`config.mk`:
```
export PLATFORM = asap7
export DESIGN_NAME = e203_tohost_mbox
export DESIGN_NICKNAME = d
export VERILOG_FILES = /design/src/rtl/e203_tohost_mbox.sv
export SDC_FILE = /design/constraint.sdc
export NUM_CORES = 1
export LEC_CHECK = 0
export BUFFER_PORTS_ARGS = -buffer_cell BUFx2_ASAP7_75t_R
export CORE_AREA = 0.5 0.5 15.3 15.5
export CORNER = BC
export CTS_CLUSTER_DIAMETER = 15
export CTS_CLUSTER_SIZE = 30
export DETAILED_ROUTE_END_ITERATION = 6
export DIE_AREA = 0 0 15.8 16
export PLACE_DENSITY = 0.77
export SYNTH_ARGS = -nofsm -noshare
export SYNTH_HDL_FRONTEND = slang
export SYNTH_SLANG_ARGS = --single-unit
```
`constraint.sdc`:
```
# times in ps, capacitances in fF
create_clock -name hfclk -period 313 [get_ports hfclk]
set_input_delay 15.65 -clock hfclk [delete_from_list [all_inputs] [get_ports hfclk]]
set_output_delay 15.65 -clock hfclk [all_outputs]
set_load 1 [all_outputs]
```
`src/rtl/e203_tohost_mbox.sv`:
```
// e203_tohost_mbox: ICB "tohost" mailbox that captures the test result, freezes the
// cycle/instruction counters at test end and raises sticky done/pass/fail flags.
// Optional watchdog: define E203_TOHOST_TIMEOUT_EN to fail the test after TIMEOUT_CYC cycles.
module e203_tohost_mbox #(
    parameter int          AW          = 12,
    parameter int          CNT_W       = 32,
    parameter logic [31:0] TIMEOUT_CYC = 32'd10000000
) (
    input  logic          hfclk,
    input  logic          rst_n,
    input  logic          icb_cmd_valid,
    output logic          icb_cmd_ready,
    input  logic [AW-1:0] icb_cmd_addr,
    input  logic          icb_cmd_read,
    input  logic [31:0]   icb_cmd_wdata,
    input  logic [3:0]    icb_cmd_wmask,
    output logic          icb_rsp_valid,
    input  logic          icb_rsp_ready,
    output logic [31:0]   icb_rsp_rdata,
    output logic          icb_rsp_err,
    input  logic          cmt_valid,
    output logic          test_done,
    output logic          test_pass,
    output logic          test_fail
);
    localparam int IW = AW - 2;
    typedef enum logic [1:0] {IDLE, RUN, DONE} state_t;
    state_t           state;
    logic [31:0]      tohost;
    logic [CNT_W-1:0] cyc_cnt, ins_cnt, wr_cnt, cyc_nxt;
    logic             timeout;
    logic [IW-1:0]    idx;
    logic             cmd_hs, wr, err, wr_ok, term, cyc_inc, ins_inc, tmo_hit;
    logic [31:0]      rdata;
    logic             unused_bits;

    assign icb_cmd_ready = ~icb_rsp_valid | icb_rsp_ready;
    assign cmd_hs        = icb_cmd_valid & icb_cmd_ready;
    assign idx           = icb_cmd_addr[AW-1:2];

    // Decode the command, classify errors, pick read data and the counter/terminate conditions
    always_comb begin
        wr      = ~icb_cmd_read;
        err     = (idx > IW'(4)) | (wr & ((idx != '0) | (icb_cmd_wmask != 4'hF)));
        rdata   = (err | wr)      ? 32'h0 :
                  (idx == IW'(0)) ? tohost :
                  (idx == IW'(1)) ? 32'(cyc_cnt) :
                  (idx == IW'(2)) ? 32'(ins_cnt) :
                  (idx == IW'(3)) ? {28'h0, timeout, test_fail, test_pass, test_done} :
                                    32'(wr_cnt);
        wr_ok   = cmd_hs & wr & ~err;
        term    = wr_ok & icb_cmd_wdata[0] & (state == RUN);
        cyc_inc = (state == RUN) | ((state == IDLE) & cmt_valid);
        ins_inc = cmt_valid & (state != DONE);
        cyc_nxt = (cyc_inc && !(&cyc_cnt)) ? cyc_cnt + CNT_W'(1) : cyc_cnt;
`ifdef E203_TOHOST_TIMEOUT_EN
        tmo_hit = (state == RUN) & (cyc_nxt == CNT_W'(TIMEOUT_CYC)) & ~term;
`else
        tmo_hit = 1'b0;
`endif
    end

`ifdef E203_TOHOST_TIMEOUT_EN
    assign unused_bits = ^icb_cmd_addr[1:0];
`else
    assign unused_bits = ^{icb_cmd_addr[1:0], TIMEOUT_CYC};
`endif

    // Test-state FSM with the stored result and sticky flags; the result freezes once DONE
    always_ff @(posedge hfclk or negedge rst_n) begin
        if (!rst_n) begin
            state     <= IDLE;
            tohost    <= 32'h0;
            test_done <= 1'b0;
            test_pass <= 1'b0;
            test_fail <= 1'b0;
            timeout   <= 1'b0;
        end else begin
            if (wr_ok && state != DONE) tohost <= icb_cmd_wdata;
            if (state == IDLE && cmt_valid) state <= RUN;
            if (term) begin
                state     <= DONE;
                test_done <= 1'b1;
                test_pass <= (icb_cmd_wdata == 32'h1);
                test_fail <= (icb_cmd_wdata != 32'h1);
            end else if (tmo_hit) begin
                state     <= DONE;
                test_done <= 1'b1;
                test_fail <= 1'b1;
                timeout   <= 1'b1;
            end
        end
    end

    // Saturating counters: cycles in RUN, commits until DONE, every accepted TOHOST write
    always_ff @(posedge hfclk or negedge rst_n) begin
        if (!rst_n) begin
            cyc_cnt <= '0;
            ins_cnt <= '0;
            wr_cnt  <= '0;
        end else begin
            cyc_cnt <= cyc_nxt;
            ins_cnt <= (ins_inc && !(&ins_cnt)) ? ins_cnt + CNT_W'(1) : ins_cnt;
            wr_cnt  <= (wr_ok && !(&wr_cnt)) ? wr_cnt + CNT_W'(1) : wr_cnt;
        end
    end

    // Single-entry response register, held stable until the master takes it
    always_ff @(posedge hfclk or negedge rst_n) begin
        if (!rst_n) begin
            icb_rsp_valid <= 1'b0;
            icb_rsp_rdata <= 32'h0;
            icb_rsp_err   <= 1'b0;
        end else if (cmd_hs) begin
            icb_rsp_valid <= 1'b1;
            icb_rsp_rdata <= rdata;
            icb_rsp_err   <= err;
        end else if (icb_rsp_ready) begin
            icb_rsp_valid <= 1'b0;
        end
    end
endmodule

```
Yosys cells after proc, flatten, opt, wreduce, memory -nomap -nowiden
Index checks and enable logic that the tools add are counted.
{"block": "op_classes", "addsub": 3, "magnitude_cmp": 1, "n_eq_ne": 8, "n_mux": 11, "bitwise": 16, "reduce_logical": 16}
{"op": "two-way mux 32 bit", "count": 5}
{"op": "adder 32 x 1 -> 32 bit, second input constant", "count": 3}
{"op": "AND reduction 32 bit", "count": 3}
{"op": "== test 32 x 1 -> 1 bit, second input constant", "count": 1}
{"op": "inequality test 32 x 1 -> 1 bit, second input constant", "count": 1}
{"op": "== test 10 x 2 -> 1 bit, second input constant", "count": 2}
{"op": "== test 10 x 1 -> 1 bit, second input constant", "count": 1}
{"op": "greater-than comparator 10 x 3 -> 1 bit, second input constant", "count": 1}
{"op": "logical NOT 10 bit", "count": 1}
{"op": "nonzero test 10 bit", "count": 1}
{"op": "AND 1 bit", "count": 8}
{"op": "logical AND 1 bit", "count": 5}
{"op": "bitwise OR 1 bit", "count": 5}
{"op": "two-way mux 1 bit", "count": 4}
{"op": "two-way mux 2 bit", "count": 2}
{"op": "inequality test 4 bit, second input constant", "count": 1}
{"op": "nonzero test 2 bit", "count": 2}
{"op": "logical NOT 1 bit", "count": 3}
{"op": "inverter 1 bit", "count": 3}
{"op": "== test 2 x 1 -> 1 bit, second input constant", "count": 1}
{"op": "logical NOT 2 bit", "count": 1}
{"op": "inequality test 2 bit, second input constant", "count": 1}
{"block": "word_totals", "regBits": 167, "input_bits": 54, "output_inout_bits": 38, "word_cells": 66}

Logic depth before layout (Yosys ltp)
Gate-level depths: netlist of run 1.
{"block": "logic_depth", "word_depth": 9, "mapped_depth": 9, "depth_no_buf": 6}

Worst setup path after synthesis of run 1
No wires, ideal clock.
{"block": "synth_timing", "path_type": "reg-to-reg", "startpoint": "register ins_cnt[0]", "endpoint": "register ins_cnt[27]", "setup_time_ps": 14.7, "arrival_time_ps": 273.2, "t_required_ps": 298.3, "slack_ps": 25.1, "stages_incl_launch_ff": 8, "n_path_buf": 1, "period_less_slack_ps": 287.9, "cell_sequence": "DFFASRHQNx1 > OR5x1 > OR3x2 > OR5x1 > OR4x1 > BUFx6f > OR5x1 > XOR2x2"}
{"block": "synth_between", "elab_chain_cells": 3, "elab_cells_between_ends": 4, "classes_between": "1 x add/sub; 3 x reduce/logical"}
{"item": "start: declaration", "line_no": "30", "text": "logic [CNT_W-1:0] cyc_cnt, ins_cnt, wr_cnt, cyc_nxt;"}
{"item": "start signal: assignment", "line_no": "103", "text": "ins_cnt <= (ins_inc && !(&ins_cnt)) ? ins_cnt + CNT_W'(1) : ins_cnt;"}
{"item": "branches (longest 3 deep; another with adder 32 x 1 -> 32 bit)"}
Several ways; the timed one is not identified.
A chain may end at the register's enable or synchronous reset.

Worst setup path after layout of run 1
{"block": "layout_timing", "startpoint": "register ins_cnt[11]", "endpoint": "register ins_cnt[27]"}
The elaborated chain is that of the path after synthesis.

==> metrics.csv, run 1 <==
metric;value;unit
WL/cell;2.09;µm
crit-path max FO;7;
largest net degree at the start of global routing;59;
top-area cell type share of the netlist area;49.3;%
post-cts sizing count;0;
most common cell after layout, fill and taps aside;BUFx2;
cells after synthesis;807;
vias in the first global route;8564;
via count;9431;
Initial Util;58.6;%
routability cong.;0.580;
first-pass GRT wire length;4270;µm
HPWL after detailed placement;1870;µm
final setup vio count;0;
Final Skew;5.80;ps
most frequent cells in the layout;BUFx2 (199), DFFASRHQNx1 (167), TIEHIx1 (167), OR3x1 (76), OA21x2 (75);
Startpoint Class;flop;
gr ovfl total;0;
number of cell rows;55;
number of buffers added on ports;89;
Unique masters post-synth;27;
final antenna-violating net count;0;
P&R area growth vs syn;22.4;%
CP dominant cell by count;OR5x1;
Pwr per Cell Area;9070;nW/µm²
Tcrit/Tclk final;93.0;%
Slew Viols, Final;0;
CTS root buf;BUFx4;
total core area;219;µm²
total CTS buffers;17;
multi-input logic area;58.7;µm²
Slowest-stage cell, CP;DFFASRHQNx1;
largest cells by area after synthesis;DFFASRHQNx1 (49%), OA21x2 (6.0%), OR4x1 (5.5%);
htree depth;4;
crit path DAT;339;ps
WP data required;360;ps
Hold Crit Class;input pin to flop;
worst-margin pin slew;170;ps
Die Y-Extent;16;µm
# fillers;1113;
chip width;15.8;µm
layout cell share with drive strength beyond 1;39.1;%
I/O pin cnt;92;
vias per inst;7.31;
DR iter-0 viols;228;
#FFs+latches synth;167;
DRC viols;0;
# nets final;1223;
Ys Warns;1;
WHS;0.290;ps
CTS clk-pin slew, worst paths;16;ps
outcome;finished, final reports clean;
Leak;98.5;nW
Clock Path Buffers;2;
Crit path largest cell delay;52;ps
Clock Latency Late Sink;64;ps
DIE AREA;253;µm²
Final min period;291;ps
total track usage;13.2;%
RSZ-0062 raised after global routing;no;
setup_tns;0;ps
CTS tree;built;
max_cap viols;0;
Slew Limit Headroom;46.8;%
register area share after synthesis;49.3;%
Main synth FF type;DFFASRHQNx1;
CTS sink count;167;
final WL;2700;µm
FFs w/ async S/R, synth;100;%
1st-pass router iterations;3;
worst vdd ir;4.13;mV
Hold Vio Cnt, Final;0;
crit-path cells;OR5x1, OR3x1, OR5x1, OR4x1, OR5x1, XOR2x2;
largest area contributor in the netlist;DFFASRHQNx1;
fmax;3430;MHz
Syn Std Cell Area;128;µm²
Setup crit end kind;flop;
critical path class;flop to flop;
ANT cells;0;
Storage cell area;63.3;µm²
syn avg cell area;0.159;µm²
report_power, final:
group | switching (mW) | internal, mW | total [mW]
clock | 0.330 | 0.352 | 0.682
combinational | 0.0703 | 0.0372 | 0.108
sequential | 0.000608 | 0.634 | 0.635
total | 0.401 | 1.02 | 1.42
path summary, 6_finish.rpt:
path	from	cells past startpoint	endpoint	slack [ps]
max in group asynchronous	rst_n	5	ins_cnt[30]	211
hold reg to reg	icb_rsp_rdata[3]	1	icb_rsp_rdata[3]	39
hold / removal	icb_cmd_addr[2]	4	icb_rsp_rdata[28]	0.3
setup / recovery	ins_cnt[11]	6	ins_cnt[27]	22
min in group asynchronous	rst_n	4	cyc_cnt[31]	6
setup reg to reg	ins_cnt[11]	6	ins_cnt[27]	22
cell families (layout without fill, tap and decap cells):
| kind of cell | after synthesis | after routing | share of synthesized area (%) |
|---|---|---|---|
| AOI/OAI and AO/OA | 177 | 177 | 15.9 |
| xor gates and xnor gates | 65 | 65 | 8.13 |
| buffers and inverters | 106 | 314 | 4.88 |
| DFF | 167 | 167 | 49.3 |
| other | 1 | 167 | 0.0341 |
| and+or+nand+nor | 291 | 291 | 21.7 |
cell usage after synthesis, types with 25 or more instances:
library cell and instances:
DFFASRHQNx1 167, OR3x1 76, OA21x2 75, OR4x1 69
NAND2x1 56, INVx1 55, BUFx2 46, XOR2x2 40
OA211x2 36, NOR2x1 31, OAI22x1 31, XNOR2x2 25
layout make-up:
type	count	share of cell area (%)
clock buffer	19	2.34
clock inverter	12	0.705
inverter	55	1.53
multi-input combinational	533	37.4
sequential	167	40.3
tap	110	2.04
tie	167	4.65
timing repair buffer	228	11.0
registers in the layout (all words and copies together) (netlist names), 2 cells and up:
register       count
ins_cnt           32
state              2
cyc_cnt           32
tohost            32
icb_rsp_rdata     32
wr_cnt            32
per-layer routing:
| layer | vias up | routed length [µm] | share of wire [%] | global-route usage, % |
|---|---|---|---|---|
| M7 | - | 0 | 0 | 0 |
| M6 | 0 | 0 | 0 | 0 |
| M5 | 0 | 46 | 1.7 | 2.67 |
| M4 | 72 | 320 | 12 | 2.33 |
| M3 | 676 | 1410 | 52 | 27.0 |
| M2 | 5264 | 927 | 34 | 32.8 |
| M1 | 3419 | - | - | - |
worst max-delay path: cells and delay by family, from the launching register on:
kind	cells	cell delay (ps)
XOR/XNOR	1	26
flip-flops	1	52
AND/OR/NAND/NOR	5	195
per-stage QoR:
step	setup WS, ps	total power [mW]	instances	cell area [µm²]	util [%]
2_1_floorplan	25.1	0.696	973	136	-
3_3_place_gp	28.3	0.735	1150	144	65.9
3_5_place_dp	27.7	0.736	1150	144	65.9
4_1_cts	25.1	1.42	1289	157	71.7
5_1_grt	17.3	1.45	1291	157	71.7
6_report	21.8	1.42	1291	157	71.7
what timing repair did:
action	in CTS	in global routing
hold endpoints to repair	104	2
hold buffers	108	2
setup buffers	0	0
Note: power is estimated with default switching activity, not from simulation.
==> inputs of run 2 (changes only) <==
- ABC_AREA: default -> 1
- CAP_MARGIN: default -> 20
- CORE_AREA: 0.5 0.5 15.3 15.5 -> 0.5 0.5 17 17.2
- DIE_AREA: 0 0 15.8 16 -> 0 0 17.5 17.7
- PLACE_DENSITY: 0.77 -> 0.76
==> metrics.csv, run 2 <==
metric;value;unit
outcome;finished, final reports clean;
synth cell count leaders;INVx1 (190), DFFASRHQNx1 (167), NOR2x1 (152);
final WL;3500;µm
number of buffers added on ports;89;
via count;11900;
critical path class;flop to flop;
FFs w/ async S/R, synth;100;%
1st-pass router iterations;4;
largest net degree at the start of global routing;46;
top-area cell type share of the netlist area;39.6;%
hold depth;5;
Final min period;266;ps
total CTS buffers;17;
total core area;270;µm²
most numerous cell in the Yosys netlist;INVx1;
most common cell after layout, fill and taps aside;BUFx2;
Hold Vio Cnt, Final;0;
syn avg cell area;0.134;µm²
worst vdd ir;4.69;mV
cells after synthesis;1196;
number of cell rows;61;
Leak;113;nW
largest area contributor in the netlist;DFFASRHQNx1;
#FFs+latches synth;167;
depth of the most critical reg-to-reg path;9;
max_cap viols;0;
worst-margin pin slew;166;ps
Tcrit/Tclk final;85.0;%
Clock Path Buffers;2;
crit-path max FO;22;
vias per inst;6.99;
I/O pin cnt;92;
Clock Latency Late Sink;65;ps
htree depth;4;
most frequent cells in the layout;BUFx2 (224), INVx1 (190), DFFASRHQNx1 (167), TIEHIx1 (167), NOR2x1 (152);
CTS clk-pin slew, worst paths;14;ps
Die Y-Extent;17.7;µm
Pwr per Cell Area;7430;nW/µm²
DR iter-0 viols;196;
vias in the first global route;10900;
HPWL after detailed placement;2520;µm
CTS sink count;167;
setup_tns;0;ps
Slew Viols, Final;0;
Final Skew;5.07;ps
chip width;17.5;µm
DIE AREA;310;µm²
largest cells by area after synthesis;DFFASRHQNx1 (40%), NOR2x1 (8.3%), OAI21x1 (7.7%);
CTS root buf;BUFx4;
register area share after synthesis;39.6;%
crit path DAT;314;ps
post-cts sizing count;0;
DRC viols;0;
layout cell share with drive strength beyond 1;25.7;%
P&R area growth vs syn;19.1;%
WP data required;361;ps
Setup crit end kind;flop;
Hold Crit Class;input pin to flop;
CTS tree;built;
overall power;1.42;mW
gr ovfl total;0;
Syn Std Cell Area;160;µm²
Ys Warns;1;
Main synth FF type;DFFASRHQNx1;
ANT cells;0;
Unique masters post-synth;36;
total track usage;13.9;%
RSZ-0062 raised after global routing;no;
# nets final;1627;
Slew Limit Headroom;48.2;%
post-CTS setup buffers;0;
Initial Util;59.2;%
WL/cell;2.05;µm
final antenna-violating net count;0;
fmax;3760;MHz
routability cong.;0.594;
Startpoint Class;flop;
first-pass GRT wire length;5500;µm
final setup vio count;0;
## run 2: cell count changes after synthesis, moves of 61 or more
| cell | change |
|---|---|
| AO21x1 | +117 |
| INVx1 | +135 |
| NOR2x1 | +121 |
| OA21x2 | -61 |
| OAI21x1 | +87 |
| OR3x1 | -75 |
## run 2: per-layer routing
| layer | up-vias | routed length [µm] | GRT usage, % | share of wire, % |
|---|---|---|---|---|
| M6 | 0 | 0 | 0 | 0 |
| M2 | 6625 | 1170 | 31.9 | 33 |
| M3 | 784 | 1890 | 30.3 | 54 |
| M7 | - | 0 | 0 | 0 |
| M5 | 0 | 77 | 2.79 | 2.2 |
| M1 | 4437 | - | - | - |
| M4 | 94 | 361 | 2.92 | 10 |
## run 2: per-stage QoR
| stage | area (µm²) | setup WS [ps] | cells | hold slack, ps | util [%] |
|---|---|---|---|---|---|
| after CTS | 190 | 49.0 | 1704 | 0.0760 | 70.4 |
| after global placement | 175 | 56.3 | 1542 | 31.0 | 64.8 |
| after detailed placement | 175 | 54.1 | 1542 | 31.4 | 64.8 |
| after global routing | 191 | 35.2 | 1707 | 0.0348 | 70.5 |
| final | 191 | 46.8 | 1707 | 2.29 | 70.5 |
| after floorplan | 167 | 76.3 | 1362 | -1.25 | - |
## run 2: logic make-up (layout without fill, tap and decap cells)
family / after synthesis / count (layout) / share of synthesized area (%)
simple gates: 382 / 382 / 23.8
flops: 167 / 167 / 39.6
other cells: 1 / 167 / 0.0273
xor+xnor: 58 / 58 / 5.81
buf+inv: 253 / 476 / 8.40
compound gates: 335 / 335 / 22.4
## run 2: final timing paths
kind | to | slack (ps) | startpoint
worst min register to register | cyc_cnt[31] | 37 | cyc_cnt[31]
max in group asynchronous | tohost[9] | 238 | rst_n
worst max register to register | ins_cnt[30] | 47 | ins_cnt[1]
min in group asynchronous | cyc_cnt[2] | 9 | rst_n
worst max-delay path | ins_cnt[30] | 47 | ins_cnt[1]
worst min-delay path | tohost[20] | 2 | icb_cmd_wdata[20]
## run 2: final cells by class
type	instances	area (µm²)
Multi-Input combinational cell	775	83.2
Sequential cell	167	63.3
Clock buffer	20	3.69
Clock inverter	11	1.94
Tie cell	167	7.30
Tap cell	122	3.56
Inverter	198	8.85
Timing Repair Buffer	247	18.8
Fill cell	1395	79.8
## run 2: power by group
group / internal (mW) / leakage, nW / switching, mW / total [mW]
Combinational: 0.0509 / 89.1 / 0.0794 / 0.130
Sequential: 0.584 / 19.5 / 0.00670 / 0.591
Clock: 0.351 / 4.31 / 0.344 / 0.695
## run 2: what timing repair did
| item | in CTS | in global routing |
|---|---|---|
| hold endpoints to repair | 89 | 3 |
| setup endpoints to repair | 0 | 0 |
| hold buffers | 131 | 3 |
## run 2: worst max-delay path: stages, from the launching register on
cell and delay, ps:
DFFASRHQNx1 59, NOR2x2 21, NAND3x2 19, NOR3x2 21, NAND3x2 22, NOR3x2 26
AOI21x1 18, BUFx6f 25, NOR2x1 15, AOI21x1 12
